--- src/rtl/line_cmd_sequencer_if.sv ---
// Bundle between the CPU register block, line_cmd_sequencer and the line engine.
// The sequencer uses the slave modport; the register block/engine side uses master.
interface line_cmd_sequencer_if #(
   parameter int unsigned PTR_W = 2
);
   logic             cmd_wr_en;
   logic [31:0]      cmd_color;
   logic [9:0]       cmd_x0;
   logic [9:0]       cmd_y0;
   logic [9:0]       cmd_x1;
   logic [9:0]       cmd_y1;
   logic             cmd_full;
   logic [PTR_W:0]   cmd_count;
   logic             seq_idle;
   logic             LE_ready;
   logic [31:0]      LE_color;
   logic [9:0]       LE_point;
   logic             LE_color_valid;
   logic             LE_x0_valid;
   logic             LE_y0_valid;
   logic             LE_x1_valid;
   logic             LE_y1_valid;
   logic             LE_trigger;
   logic [31:0]      lines_issued;

   modport slave (
      input  cmd_wr_en, cmd_color, cmd_x0, cmd_y0, cmd_x1, cmd_y1, LE_ready,
      output cmd_full, cmd_count, seq_idle, LE_color, LE_point, LE_color_valid,
             LE_x0_valid, LE_y0_valid, LE_x1_valid, LE_y1_valid, LE_trigger, lines_issued
   );

   modport master (
      output cmd_wr_en, cmd_color, cmd_x0, cmd_y0, cmd_x1, cmd_y1, LE_ready,
      input  cmd_full, cmd_count, seq_idle, LE_color, LE_point, LE_color_valid,
             LE_x0_valid, LE_y0_valid, LE_x1_valid, LE_y1_valid, LE_trigger, lines_issued
   );
endinterface

--- src/rtl/line_cmd_sequencer.sv ---
// Queues line descriptors and replays each into the line engine's setup protocol.
// Define LINE_SEQ_STATS_EN to build the lines_issued counter; otherwise it reads 0.
module line_cmd_sequencer #(
   parameter int unsigned DEPTH = 4,
   parameter int unsigned PTR_W = 2
) (
   input logic                 clk,
   input logic                 rst,
   line_cmd_sequencer_if.slave bus
);

   typedef struct packed {
      logic [31:0] color;
      logic [9:0]  x0;
      logic [9:0]  y0;
      logic [9:0]  x1;
      logic [9:0]  y1;
   } line_desc_t;

   typedef enum logic [2:0] {
      StIdle, StColor, StX0, StY0, StX1, StY1, StTrig, StDrain
   } state_t;

   line_desc_t       mem [DEPTH];
   line_desc_t       head;
   line_desc_t       cur_q;
   logic [PTR_W-1:0] wr_ptr_q, rd_ptr_q;
   logic [PTR_W:0]   count_q, count_d;
   logic             full;
   logic             push, pop;
   state_t           state_q, state_d;

   // Strobe bits: [0] color, [1] x0, [2] y0, [3] x1, [4] y1, [5] trigger.
   logic [5:0]       strobe_q, strobe_d;
   logic [31:0]      color_q, color_d;
   logic [9:0]       point_q, point_d;

   assign head = mem[rd_ptr_q];
   assign full = (count_q == (PTR_W+1)'(DEPTH));
   assign push = bus.cmd_wr_en && !full;
   assign pop  = (state_q == StIdle) && (state_d == StColor);

   always_comb begin
      count_d = count_q;
      unique case ({push, pop})
         2'b10:   count_d = count_q + (PTR_W+1)'(1);
         2'b01:   count_d = count_q - (PTR_W+1)'(1);
         default: count_d = count_q;
      endcase
   end

   always_ff @(posedge clk) begin
      if (rst) begin
         wr_ptr_q <= '0;
         rd_ptr_q <= '0;
         count_q  <= '0;
      end else begin
         if (push) wr_ptr_q <= wr_ptr_q + PTR_W'(1);
         if (pop)  rd_ptr_q <= rd_ptr_q + PTR_W'(1);
         count_q <= count_d;
      end
   end

   always_ff @(posedge clk) begin
      if (push) begin
         mem[wr_ptr_q] <= '{color: bus.cmd_color, x0: bus.cmd_x0, y0: bus.cmd_y0,
                            x1: bus.cmd_x1, y1: bus.cmd_y1};
      end
      if (pop) cur_q <= head;
   end

   always_comb begin
      state_d = state_q;
      unique case (state_q)
         StIdle:  if (count_q != '0 && bus.LE_ready) state_d = StColor;
         StColor: state_d = StX0;
         StX0:    state_d = StY0;
         StY0:    state_d = StX1;
         StX1:    state_d = StY1;
         StY1:    state_d = StTrig;
         StTrig:  state_d = StDrain;
         StDrain: if (bus.LE_ready) state_d = StIdle;
         default: state_d = StIdle;
      endcase
   end

   // Outputs are decoded from the next state so they register in step with it.
   always_comb begin
      strobe_d = '0;
      color_d  = color_q;
      point_d  = point_q;
      unique case (state_d)
         StColor: begin
            strobe_d[0] = 1'b1;
            color_d     = head.color;
         end
         StX0: begin
            strobe_d[1] = 1'b1;
            point_d     = cur_q.x0;
         end
         StY0: begin
            strobe_d[2] = 1'b1;
            point_d     = cur_q.y0;
         end
         StX1: begin
            strobe_d[3] = 1'b1;
            point_d     = cur_q.x1;
         end
         StY1: begin
            strobe_d[4] = 1'b1;
            point_d     = cur_q.y1;
         end
         StTrig:  strobe_d[5] = 1'b1;
         default: strobe_d = '0;
      endcase
   end

   always_ff @(posedge clk) begin
      if (rst) begin
         state_q  <= StIdle;
         strobe_q <= '0;
         color_q  <= '0;
         point_q  <= '0;
      end else begin
         state_q  <= state_d;
         strobe_q <= strobe_d;
         color_q  <= color_d;
         point_q  <= point_d;
      end
   end

   assign bus.cmd_full       = full;
   assign bus.cmd_count      = count_q;
   assign bus.seq_idle       = (state_q == StIdle) && (count_q == '0);
   assign bus.LE_color       = color_q;
   assign bus.LE_point       = point_q;
   assign bus.LE_color_valid = strobe_q[0];
   assign bus.LE_x0_valid    = strobe_q[1];
   assign bus.LE_y0_valid    = strobe_q[2];
   assign bus.LE_x1_valid    = strobe_q[3];
   assign bus.LE_y1_valid    = strobe_q[4];
   assign bus.LE_trigger     = strobe_q[5];

`ifdef LINE_SEQ_STATS_EN
   logic [31:0] issued_q;

   // Counts in the same cycle the trigger strobe is visible.
   always_ff @(posedge clk) begin
      if (rst) begin
         issued_q <= '0;
      end else if (state_d == StTrig) begin
         issued_q <= issued_q + 32'd1;
      end
   end

   assign bus.lines_issued = issued_q;
`else
   assign bus.lines_issued = 32'd0;
`endif

endmodule

--- src/flat_wrapper.sv ---
// flat-port wrapper written by rule: the top's interface ports become plain ports
module line_cmd_sequencer_flat 
#(
   parameter int unsigned DEPTH = 4,
   parameter int unsigned PTR_W = 2
)
  (clk, rst, bus_cmd_wr_en, bus_cmd_color, bus_cmd_x0, bus_cmd_y0, bus_cmd_x1, bus_cmd_y1, bus_LE_ready, bus_cmd_full, bus_cmd_count, bus_seq_idle, bus_LE_color, bus_LE_point, bus_LE_color_valid, bus_LE_x0_valid, bus_LE_y0_valid, bus_LE_x1_valid, bus_LE_y1_valid, bus_LE_trigger, bus_lines_issued);
  line_cmd_sequencer_if #(.PTR_W(PTR_W)) bus_i ();
  input logic clk;
  input logic rst;
  input wire logic [$bits(bus_i.cmd_wr_en)-1:0] bus_cmd_wr_en;
  input wire logic [$bits(bus_i.cmd_color)-1:0] bus_cmd_color;
  input wire logic [$bits(bus_i.cmd_x0)-1:0] bus_cmd_x0;
  input wire logic [$bits(bus_i.cmd_y0)-1:0] bus_cmd_y0;
  input wire logic [$bits(bus_i.cmd_x1)-1:0] bus_cmd_x1;
  input wire logic [$bits(bus_i.cmd_y1)-1:0] bus_cmd_y1;
  input wire logic [$bits(bus_i.LE_ready)-1:0] bus_LE_ready;
  output wire logic [$bits(bus_i.cmd_full)-1:0] bus_cmd_full;
  output wire logic [$bits(bus_i.cmd_count)-1:0] bus_cmd_count;
  output wire logic [$bits(bus_i.seq_idle)-1:0] bus_seq_idle;
  output wire logic [$bits(bus_i.LE_color)-1:0] bus_LE_color;
  output wire logic [$bits(bus_i.LE_point)-1:0] bus_LE_point;
  output wire logic [$bits(bus_i.LE_color_valid)-1:0] bus_LE_color_valid;
  output wire logic [$bits(bus_i.LE_x0_valid)-1:0] bus_LE_x0_valid;
  output wire logic [$bits(bus_i.LE_y0_valid)-1:0] bus_LE_y0_valid;
  output wire logic [$bits(bus_i.LE_x1_valid)-1:0] bus_LE_x1_valid;
  output wire logic [$bits(bus_i.LE_y1_valid)-1:0] bus_LE_y1_valid;
  output wire logic [$bits(bus_i.LE_trigger)-1:0] bus_LE_trigger;
  output wire logic [$bits(bus_i.lines_issued)-1:0] bus_lines_issued;
  assign bus_i.cmd_wr_en = bus_cmd_wr_en;
  assign bus_i.cmd_color = bus_cmd_color;
  assign bus_i.cmd_x0 = bus_cmd_x0;
  assign bus_i.cmd_y0 = bus_cmd_y0;
  assign bus_i.cmd_x1 = bus_cmd_x1;
  assign bus_i.cmd_y1 = bus_cmd_y1;
  assign bus_i.LE_ready = bus_LE_ready;
  assign bus_cmd_full = bus_i.cmd_full;
  assign bus_cmd_count = bus_i.cmd_count;
  assign bus_seq_idle = bus_i.seq_idle;
  assign bus_LE_color = bus_i.LE_color;
  assign bus_LE_point = bus_i.LE_point;
  assign bus_LE_color_valid = bus_i.LE_color_valid;
  assign bus_LE_x0_valid = bus_i.LE_x0_valid;
  assign bus_LE_y0_valid = bus_i.LE_y0_valid;
  assign bus_LE_x1_valid = bus_i.LE_x1_valid;
  assign bus_LE_y1_valid = bus_i.LE_y1_valid;
  assign bus_LE_trigger = bus_i.LE_trigger;
  assign bus_lines_issued = bus_i.lines_issued;
  line_cmd_sequencer #(.DEPTH(DEPTH), .PTR_W(PTR_W)) u_core (.clk(clk), .rst(rst), .bus(bus_i));
endmodule
--- config.mk ---
export PLATFORM = asap7
export DESIGN_NAME = line_cmd_sequencer_flat
export DESIGN_NICKNAME = d
export VERILOG_FILES = /design/src/rtl/line_cmd_sequencer_if.sv /design/src/rtl/line_cmd_sequencer.sv /design/src/flat_wrapper.sv
export SDC_FILE = /design/constraint.sdc
export NUM_CORES = 1
export LEC_CHECK = 0
export BUFFER_PORTS_ARGS = -buffer_cell BUFx2_ASAP7_75t_R
export CAP_MARGIN = 10
export CORE_MARGIN = 1
export CORE_UTILIZATION = 47
export CORNER = TC
export DETAILED_ROUTE_END_ITERATION = 7
export GPL_TIMING_DRIVEN = 0
export PLACE_DENSITY_LB_ADDON = 0.05
export SYNTH_ARGS = -nofsm -noshare
export SYNTH_HDL_FRONTEND = slang
export SYNTH_SLANG_ARGS = --single-unit
--- constraint.sdc ---
# times in ps, capacitances in fF
create_clock -name clk -period 420 [get_ports clk]
set_input_delay 84 -clock clk [delete_from_list [all_inputs] [get_ports clk]]
set_output_delay 84 -clock clk [all_outputs]
set_load 0.5 [all_outputs]
* After elaboration in Yosys (flattened, before gate mapping) *
Memory sizes are Yosys's and may differ from the RTL's. A register that Yosys moved wholly into a read port is not among the register bits.
Index checks and enable logic that the tools add are counted.

storage, ports and cells
  memories = 1
  flip-flop bits (word level) = 98
  output and inout bits = 85
  memory bits (writable) = 288
  memory bits (read-only) = 0
  latch bits = 0
  logic and storage cells = 57
  bits of input ports = 76

cells by class
  $mul = 0
  add/sub/neg operators = 4
  reduce and logical (&&, ||, !) cells = 10
  shift operators = 0
  divide/modulo/power cells = 0
  bitwise gates (word level) = 0
  $lt $le $gt $ge = 0
  multiplexer cells = 15
  eq/ne operators = 16

memory list
  memory      depth  bits a word  rd ports  clocked after Yosys merged registers in  wr ports  RTL line                  RTL
  u_core.mem  4      72           1         1                                        1         line_cmd_sequencer.sv:24  line_desc_t mem [DEPTH];

operators with widths
  kind                                                                count
  10-bit case mux with 4 select lines                                 1
  3-bit == test, second input constant                                8
  3-bit case mux with 8 select lines                                  1
  3-bit by 2-bit == test with 1-bit output, second input constant     4
  1-bit two-way mux                                                   8
  3-bit by 1-bit == test with 1-bit output, second input constant     2
  3-bit zero test                                                     2
  3-bit two-way mux                                                   2
  3-bit case mux with 2 select lines                                  1
  2-bit by 1-bit adder with 2-bit output, second input constant       2
  1-bit logical AND                                                   4
  2-bit two-way mux                                                   2
  4-bit nonzero test                                                  1
  3-bit by 1-bit adder with 3-bit output, second input constant       1
  3-bit nonzero test                                                  1
  3-bit by 1-bit subtractor with 3-bit output, second input constant  1
  2-bit by 1-bit == test with 1-bit output, second input constant     1
  2-bit == test, second input constant                                1
  2-bit nonzero test                                                  1
  1-bit zero test                                                     1

* Longest topological paths before layout *
Gate-level depths: netlist of run 1.

  word-level depth = 8
  depth in mapped cells = 7
  depth with buffers taken out = 4

* Worst setup path after synthesis of run 1 *
No wires, ideal clock.

  path kind = input to register
  start = input port bus_cmd_wr_en
  end = memory u_core.mem[3][10] in the netlist's numbering
  buffers on the path = 2
  arrival time = 247.4 ps
  cell stages on the path = 5
  data required time = 400.0 ps
  slack = 152.6 ps
  setup time = 20.0 ps
  path through = BUFx2 > OA211x2 > NAND2x1 > BUFx2 > AO21x1

between the ends
  word-level cells in the longest chain between the ends = 3

ends and longest elaborated chain
  element                                  RTL line                  RTL
  start: declaration                       flat_wrapper.sv:11        input wire logic [$bits(bus_i.cmd_wr_en)-1:0] bus_cmd_wr_en;
  1-bit logical AND                        line_cmd_sequencer.sv:40  assign push = bus.cmd_wr_en && !full;
  1-bit two-way mux                        line_cmd_sequencer.sv:65  if (push) begin
  1-bit two-way mux (not written as such)  line_cmd_sequencer.sv:66  mem[wr_ptr_q] <= '{color: bus.cmd_color, x0: bus.cmd_x0, y0: bus.cmd_y0,
  end: declaration                         line_cmd_sequencer.sv:24

No other way between the ends.

* Worst setup path in the final report of run 1 *
  start = register u_core.state_q[0]
  end = output port bus_seq_idle

between the ends
  word-level cells in the longest chain between the ends = 2

ends and longest elaborated chain
  element                   RTL line                   RTL
  start: declaration        line_cmd_sequencer.sv:31   state_t state_q, state_d;
  start signal: assignment  line_cmd_sequencer.sv:120  state_q <= StIdle;
  start signal: assignment  line_cmd_sequencer.sv:125  state_q <= state_d;
  3-bit zero test           line_cmd_sequencer.sv:134  assign bus.seq_idle = (state_q == StIdle) && (count_q == '0);
  1-bit logical AND         line_cmd_sequencer.sv:134
  end: declaration          flat_wrapper.sv:20         output wire logic [$bits(bus_i.seq_idle)-1:0] bus_seq_idle;

No other way between the ends.

==> results.sh, run 1 <==
export IMPL_seqPwrFrac_pct=44.6
export IMPL_synth_ff_latch_count=388
export IMPL_cts_sinks=388
export IMPL_drt_iter0_markers=489
export IMPL_synth_xor_area_share_pct=0.0634
export IMPL_crit_arrival_ps=313
export IMPL_die_y_um=25.2
export IMPL_cts_tree="done"
export IMPL_finalSetupViolCount=0
export IMPL_place_gp_congestion=0.600
export IMPL_status="finished clean"
export IMPL_worstSetupStartpointType="flip-flop"
export IMPL_worstSetupPathType="reg -> out"
export IMPL_dr_pass1_iters=6
export IMPL_portBuffers=126
export IMPL_comb_power_share_pct=40.6
export IMPL_crit_required_ps=336
export IMPL_switching_share_pct=31.8
export IMPL_drive_gt1_share_pct=29.9
export IMPL_fill_cells=2886
export IMPL_initial_core_util_pct=47.6
export IMPL_postRouteAntennaNets=0
export IMPL_nNetsFinal=2241
export IMPL_syn_area_um2=253
export IMPL_p_int_mw=3.64
export IMPL_grt_pass1_wl_um=9440
export IMPL_ctsRootBufferMaster="BUFx8"
export IMPL_dp_hpwl_um=4640
export IMPL_synth_comb_area_leader="compound AO/OA/AOI/OAI gates"
export IMPL_grt_start_max_net_pins=24
export IMPL_cts_resized=0
export IMPL_drv_cap=0
export IMPL_max_freq_mhz=2520
export IMPL_clk_path_buf_depth=3
export IMPL_core_area_um2=532
export IMPL_fin_crit_ps=397
export IMPL_tns_ps=0
export IMPL_syn_area_per_cell_um2=0.128
export IMPL_cp_slowest_cell="DFFHQNx1"
export IMPL_crit_chain="BUFx3, BUFx2, BUFx2, NAND2x1, NOR3x1, BUFx2"
export IMPL_area_delta_synth_final_pct=9.54
export IMPL_globalRouteTotalUtil_pct=11.9
export IMPL_overflow=0
export IMPL_grt_pass1_vias=16200
export IMPL_leakage_nw=247
export IMPL_area_sequential_um2=113
export IMPL_fin_cells=2349
export IMPL_synth_compound_area_share_pct=28.8
export IMPL_clk_latency_ps=94
export IMPL_synth_fa_ha_area_share_pct=0
export IMPL_hold_viol_final=0
export IMPL_clock_skew_ps=9.86
export IMPL_seq_area_frac_synth_pct=44.7
export IMPL_dp_cells=2311
export IMPL_hp_class="in -> reg"
export IMPL_cts_clk_slew_worst_paths_ps=18
export IMPL_finalCritPeriodShare_pct=94.6
export IMPL_multiInputGateArea_um2=112
export IMPL_synth_simple_gate_area_share_pct=15.5
export IMPL_yosys_warnings=1
export IMPL_p_clk_share_pct=14.9
export IMPL_final_area_um2=277
export IMPL_post_cts_setup_buffers=0
export IMPL_crit_path_frequent_cell="BUFx2"
export IMPL_critPathBufInv=4
export IMPL_hold_buffers=0
export IMPL_critPathMaxFanout=10
export IMPL_final_common_cell="DFFHQNx1"
export IMPL_rsz0062_at_grt="false"
export IMPL_dieArea_um2=635
export IMPL_yosysUniqueCellTypes=32
export IMPL_numCtsBuffers=22
export IMPL_max_slew_margin_pct=64.3
export IMPL_routed_wl_um=6440
export IMPL_max_stage_delay_ps=49
export IMPL_crit_family="buffers and inverters"
export IMPL_dpl_cell_area_um2=268
export IMPL_final_max_slew_viol_count=0
export IMPL_peakVddDrop_v=0.00492
export IMPL_reg2reg_slack_ps=109
export IMPL_ioPinCount=161
export IMPL_h_tree_depth=1
export IMPL_powerDensity_mw_per_mm2=19200
export IMPL_drc=0
export IMPL_final_cell_mix="DFFHQNx1, BUFx2, AO21x1, INVx1, OA211x2"
export IMPL_p_sw_mw=1.70
export IMPL_num_rows=85
export IMPL_tightestPinTransition_ps=114
export IMPL_vias_per_cell=7.93
export IMPL_critPathCaptureType="output pin"
export IMPL_dr_total_vias=18600
export IMPL_wire_per_inst_um=2.74
export IMPL_synthCells=1984
export IMPL_die_width_um=25.2
export IMPL_num_antenna_cells=0
==> state kept, by name (all words and copies together) (netlist names), named ones only <==
signal	flops
u_core.bus.LE_color	32
u_core.bus.LE_point	10
u_core.bus.cmd_count	3
u_core.cur_q	40
u_core.mem	288
u_core.rd_ptr_q	2
u_core.state_q	3
u_core.strobe_q	6
u_core.wr_ptr_q	2
==> metrics by stage <==
step	utilization (%)	total power, mW	hold WS (ps)	setup slack, ps
after CTS	52.1	5.34	9.81	23.7
after global placement	50.5	4.56	64.8	105
after global routing	52.1	5.51	8.99	8.98
after floorplan	-	4.19	63.6	153
final	52.1	5.33	14.4	22.6
after detailed placement	50.5	4.57	64.8	102
==> synthesized netlist by cell type, drive strengths merged <==
master	n	area share, %
OA33	2	0.12
NAND2	151	5.3
NAND3	1	0.063
BUF	209	6.7
NOR3	1	0.063
AO22	2	0.10
AND5	2	0.092
INV	245	4.2
XNOR2	1	0.063
OA211	191	8.8
OR2	1	0.035
AO21	296	10
AOI21	146	6.7
AND2	12	0.48
AOI211	1	0.069
DFFHQN	388	45
AND4	1	0.046
OA21	49	2.0
AND3	170	5.9
AO32	9	0.41
AOI22	1	0.058
OAI21	3	0.14
NOR2	6	0.21
OR4	9	0.36
OR3	86	3.0
TIELO	1	0.017
==> logic make-up (layout without fill, tap and decap cells) <==
group	Yosys count	count (layout)
AOI/OAI and AO/OA	700	700
buffers and inverters	454	618
and+or+nand+nor	440	440
DFF	388	388
other	1	32
xor gates and xnor gates	1	1
==> final cells by class <==
cell class / count / area share (%)
buffer: 209 / 6.14
clock buffer: 34 / 3.00
clock inverter: 4 / 0.116
inverter: 245 / 3.87
multi-input combinational: 1141 / 40.4
sequential: 388 / 40.8
tap: 170 / 1.79
tie: 32 / 0.505
timing repair buffer: 126 / 3.31
==> metal layers <==
metal	wire [um]	global-route usage, %	up-vias
M1	-	-	7042
M2	2740	30.7	10300
M3	2900	22.6	1133
M4	646	2.88	126
M5	156	1.87	0
M6	0	0	0
M7	0	0	-
==> power by group through the flow <==
stage,sequential [mW],clock [mW],combinational (mW)
CTS,2.38,0.801,2.16
global placement,2.42,0,2.14
global route,2.40,0.831,2.27
detailed placement,2.43,0,2.15
finish,2.38,0.793,2.16
floorplan,2.40,0,1.79
==> path summary, 6_finish.rpt <==
| check | endpoint | cells past startpoint | from |
|---|---|---|---|
| hold reg to reg | u_core.mem[3][4]$_DFFE_PP_ | 2 | u_core.mem[3][4]$_DFFE_PP_ |
| setup reg to reg | u_core.bus.LE_color[12]$_SDFFE_PP0P_ | 6 | flip-flop |
| setup / recovery | bus_seq_idle | 6 | u_core.state_q[0]$_SDFF_PP0_ |
| hold / removal | u_core.mem[1][5]$_DFFE_PP_ | 2 | bus_cmd_y1[5] |
Power figures use the tool's default switching activity.
==> run 2, diff against run 1 <==
--- a/config.mk
+++ b/config.mk
@@ -7,6 +7,7 @@
 export LEC_CHECK = 0
 export BUFFER_PORTS_ARGS = -buffer_cell BUFx2_ASAP7_75t_R
 export CAP_MARGIN = 10
+export CORE_ASPECT_RATIO = 1.5
 export CORE_MARGIN = 1
 export CORE_UTILIZATION = 47
 export CORNER = TC
==> run 2 against run 1 <==
  * Worst setup slack lost 7.8 ps
  * Critical path depth unchanged
  * Power up 0.40%
  * Register-to-register slack improved by 10 ps
  * Sequential power barely moved
  * Utilization up 0.34 points
  * Non-clock buffer count unchanged
  * Hold slack worse by 0.96 ps
  * Maximum frequency down 1.9%
  * Combinational power is essentially flat
  * Global-route usage increased by 0.24 points
==> results.sh, run 2 (synthesis gave the netlist of run 1 again) <==
export IMPL_drv_cap=0
export IMPL_worstSetupPathType="reg -> out"
export IMPL_worst_slack_ps=14.8
export IMPL_wire_per_inst_um=2.77
export IMPL_die_y_um=30.4
export IMPL_vias_per_cell=7.66
export IMPL_portBuffers=126
export IMPL_core_area_um2=531
export IMPL_cp_slowest_cell="DFFHQNx1"
export IMPL_drc=0
export IMPL_crit_arrival_ps=321
export IMPL_cts_clk_slew_worst_paths_ps=23
export IMPL_peakVddDrop_v=0.00506
export IMPL_place_gp_congestion=0.568
export IMPL_cts_tree="done"
export IMPL_grt_pass1_wl_um=9550
export IMPL_cts_sinks=388
export IMPL_h_tree_depth=1
export IMPL_fin_crit_ps=405
export IMPL_finalSetupViolCount=0
export IMPL_critPathCaptureType="output pin"
export IMPL_num_antenna_cells=0
export IMPL_max_freq_mhz=2470
export IMPL_overflow=0
export IMPL_p_int_mw=3.65
export IMPL_dpl_cell_area_um2=270
export IMPL_crit_chain="BUFx3, BUFx2, BUFx2, NAND2x1, NOR3x1, BUFx2"
export IMPL_dp_hpwl_um=4910
export IMPL_dp_slack_ps=110
export IMPL_drt_iter0_markers=450
export IMPL_tns_ps=0
export IMPL_top_register="u_core.mem"
export IMPL_critPathMaxFanout=10
export IMPL_post_cts_setup_buffers=0
export IMPL_crit_path_frequent_cell="BUFx2"
export IMPL_hp_class="in -> reg"
export IMPL_comb_power_share_pct=40.4
export IMPL_switching_share_pct=31.8
export IMPL_status="finished clean"
export IMPL_routed_wl_um=6600
export IMPL_fill_cells=2865
export IMPL_area_sequential_um2=113
export IMPL_drive_gt1_share_pct=29.9
export IMPL_area_delta_synth_final_pct=10.1
export IMPL_finalHoldWorstSlack_ps=13.5
export IMPL_clock_skew_ps=9.88
export IMPL_largest_reg_flops=288
export IMPL_num_rows=104
export IMPL_powerDensity_mw_per_mm2=19200
export IMPL_ioPinCount=161
export IMPL_clk_latency_ps=94
export IMPL_critPathBufInv=4
export IMPL_final_cell_mix="DFFHQNx1, BUFx2, AO21x1, INVx1, OA211x2"
export IMPL_tightestPinTransition_ps=106
export IMPL_rsz0062_at_grt="false"
export IMPL_grt_start_max_net_pins=27
export IMPL_cts_resized=0
export IMPL_final_max_slew_viol_count=0
export IMPL_final_common_cell="DFFHQNx1"
export IMPL_hold_buffers=0
export IMPL_grt_pass1_vias=16200
export IMPL_dr_total_vias=18300
export IMPL_seqPwrFrac_pct=44.4
export IMPL_grt_use_m2_pct=25.6
export IMPL_p_sw_mw=1.70
export IMPL_crit_required_ps=336
export IMPL_final_area_um2=278
export IMPL_nNetsFinal=2239
export IMPL_max_stage_delay_ps=49
export IMPL_postRouteAntennaNets=0
export IMPL_die_width_um=20.9
export IMPL_ctsRootBufferMaster="BUFx8"
export IMPL_clk_path_buf_depth=3
export IMPL_hold_viol_final=0
export IMPL_multiInputGateArea_um2=112
export IMPL_numCtsBuffers=20
export IMPL_globalRouteTotalUtil_pct=12.1
export IMPL_finalCritPeriodShare_pct=96.5
export IMPL_initial_core_util_pct=47.7
export IMPL_worstSetupStartpointType="flip-flop"
export IMPL_leakage_nw=247
export IMPL_crit_family="buffers and inverters"
export IMPL_max_slew_margin_pct=66.9
export IMPL_dr_pass1_iters=4
export IMPL_dieArea_um2=637
export IMPL_use_m3_pct=28.0
export IMPL_m4_usage_pct=2.17
export IMPL_p_clk_share_pct=15.2
export IMPL_grt_busiest_layer="M3"
## run 2: changes by cell type in the layout (fill, tap and decap cells not counted)
cell,change
INVx3,-1
BUFx16f,-2
BUFx2,-2
BUFx10,+1
BUFx24,+2
## run 2: layer usage
layer  wire, um  up-vias
M5          152        4
M6            0        2
M3         3580     1069
M7            9        -
M2         2270    10000
M1            -     7038
M4          591      125
## run 2: metrics by stage
step | instances | utilization [%] | total power [mW]
after floorplan | 2015 | - | 4.19
after global routing | 2385 | 52.5 | 5.51
final | 2385 | 52.5 | 5.35
after CTS | 2385 | 52.5 | 5.36
after global placement | 2349 | 50.8 | 4.56
after detailed placement | 2349 | 50.8 | 4.59
## run 2: cell type report
class	count	share of cell area (%)
buffer	209	6.11
clock inverter	3	0.0890
tie	32	0.503
timing repair buffer	126	3.30
multi-input combinational	1141	40.3
clock buffer	33	3.09
inverter	245	3.85
sequential	388	40.6
tap	208	2.18
## run 2: power by group through the flow
stage | Sequential [mW] | Combinational, mW | Clock (mW)
floorplan | 2.40 | 1.79 | 0
global placement | 2.42 | 2.14 | 0
detailed placement | 2.43 | 2.16 | 0
CTS | 2.38 | 2.16 | 0.819
global route | 2.40 | 2.27 | 0.846
finish | 2.38 | 2.16 | 0.815
## run 2: path summary, 6_finish.rpt
path	from	end	slack (ps)	cells after the start
worst min-delay path	bus_cmd_y1[7]	u_core.mem[0][7]$_DFFE_PP_	13	2
worst max register to register	flip-flop	u_core.bus.LE_color[24]$_SDFFE_PP0P_	119	6
worst max-delay path	u_core.state_q[0]$_SDFF_PP0_	bus_seq_idle	15	6
worst min register to register	u_core.mem[3][19]$_DFFE_PP_	u_core.mem[3][19]$_DFFE_PP_	65	2
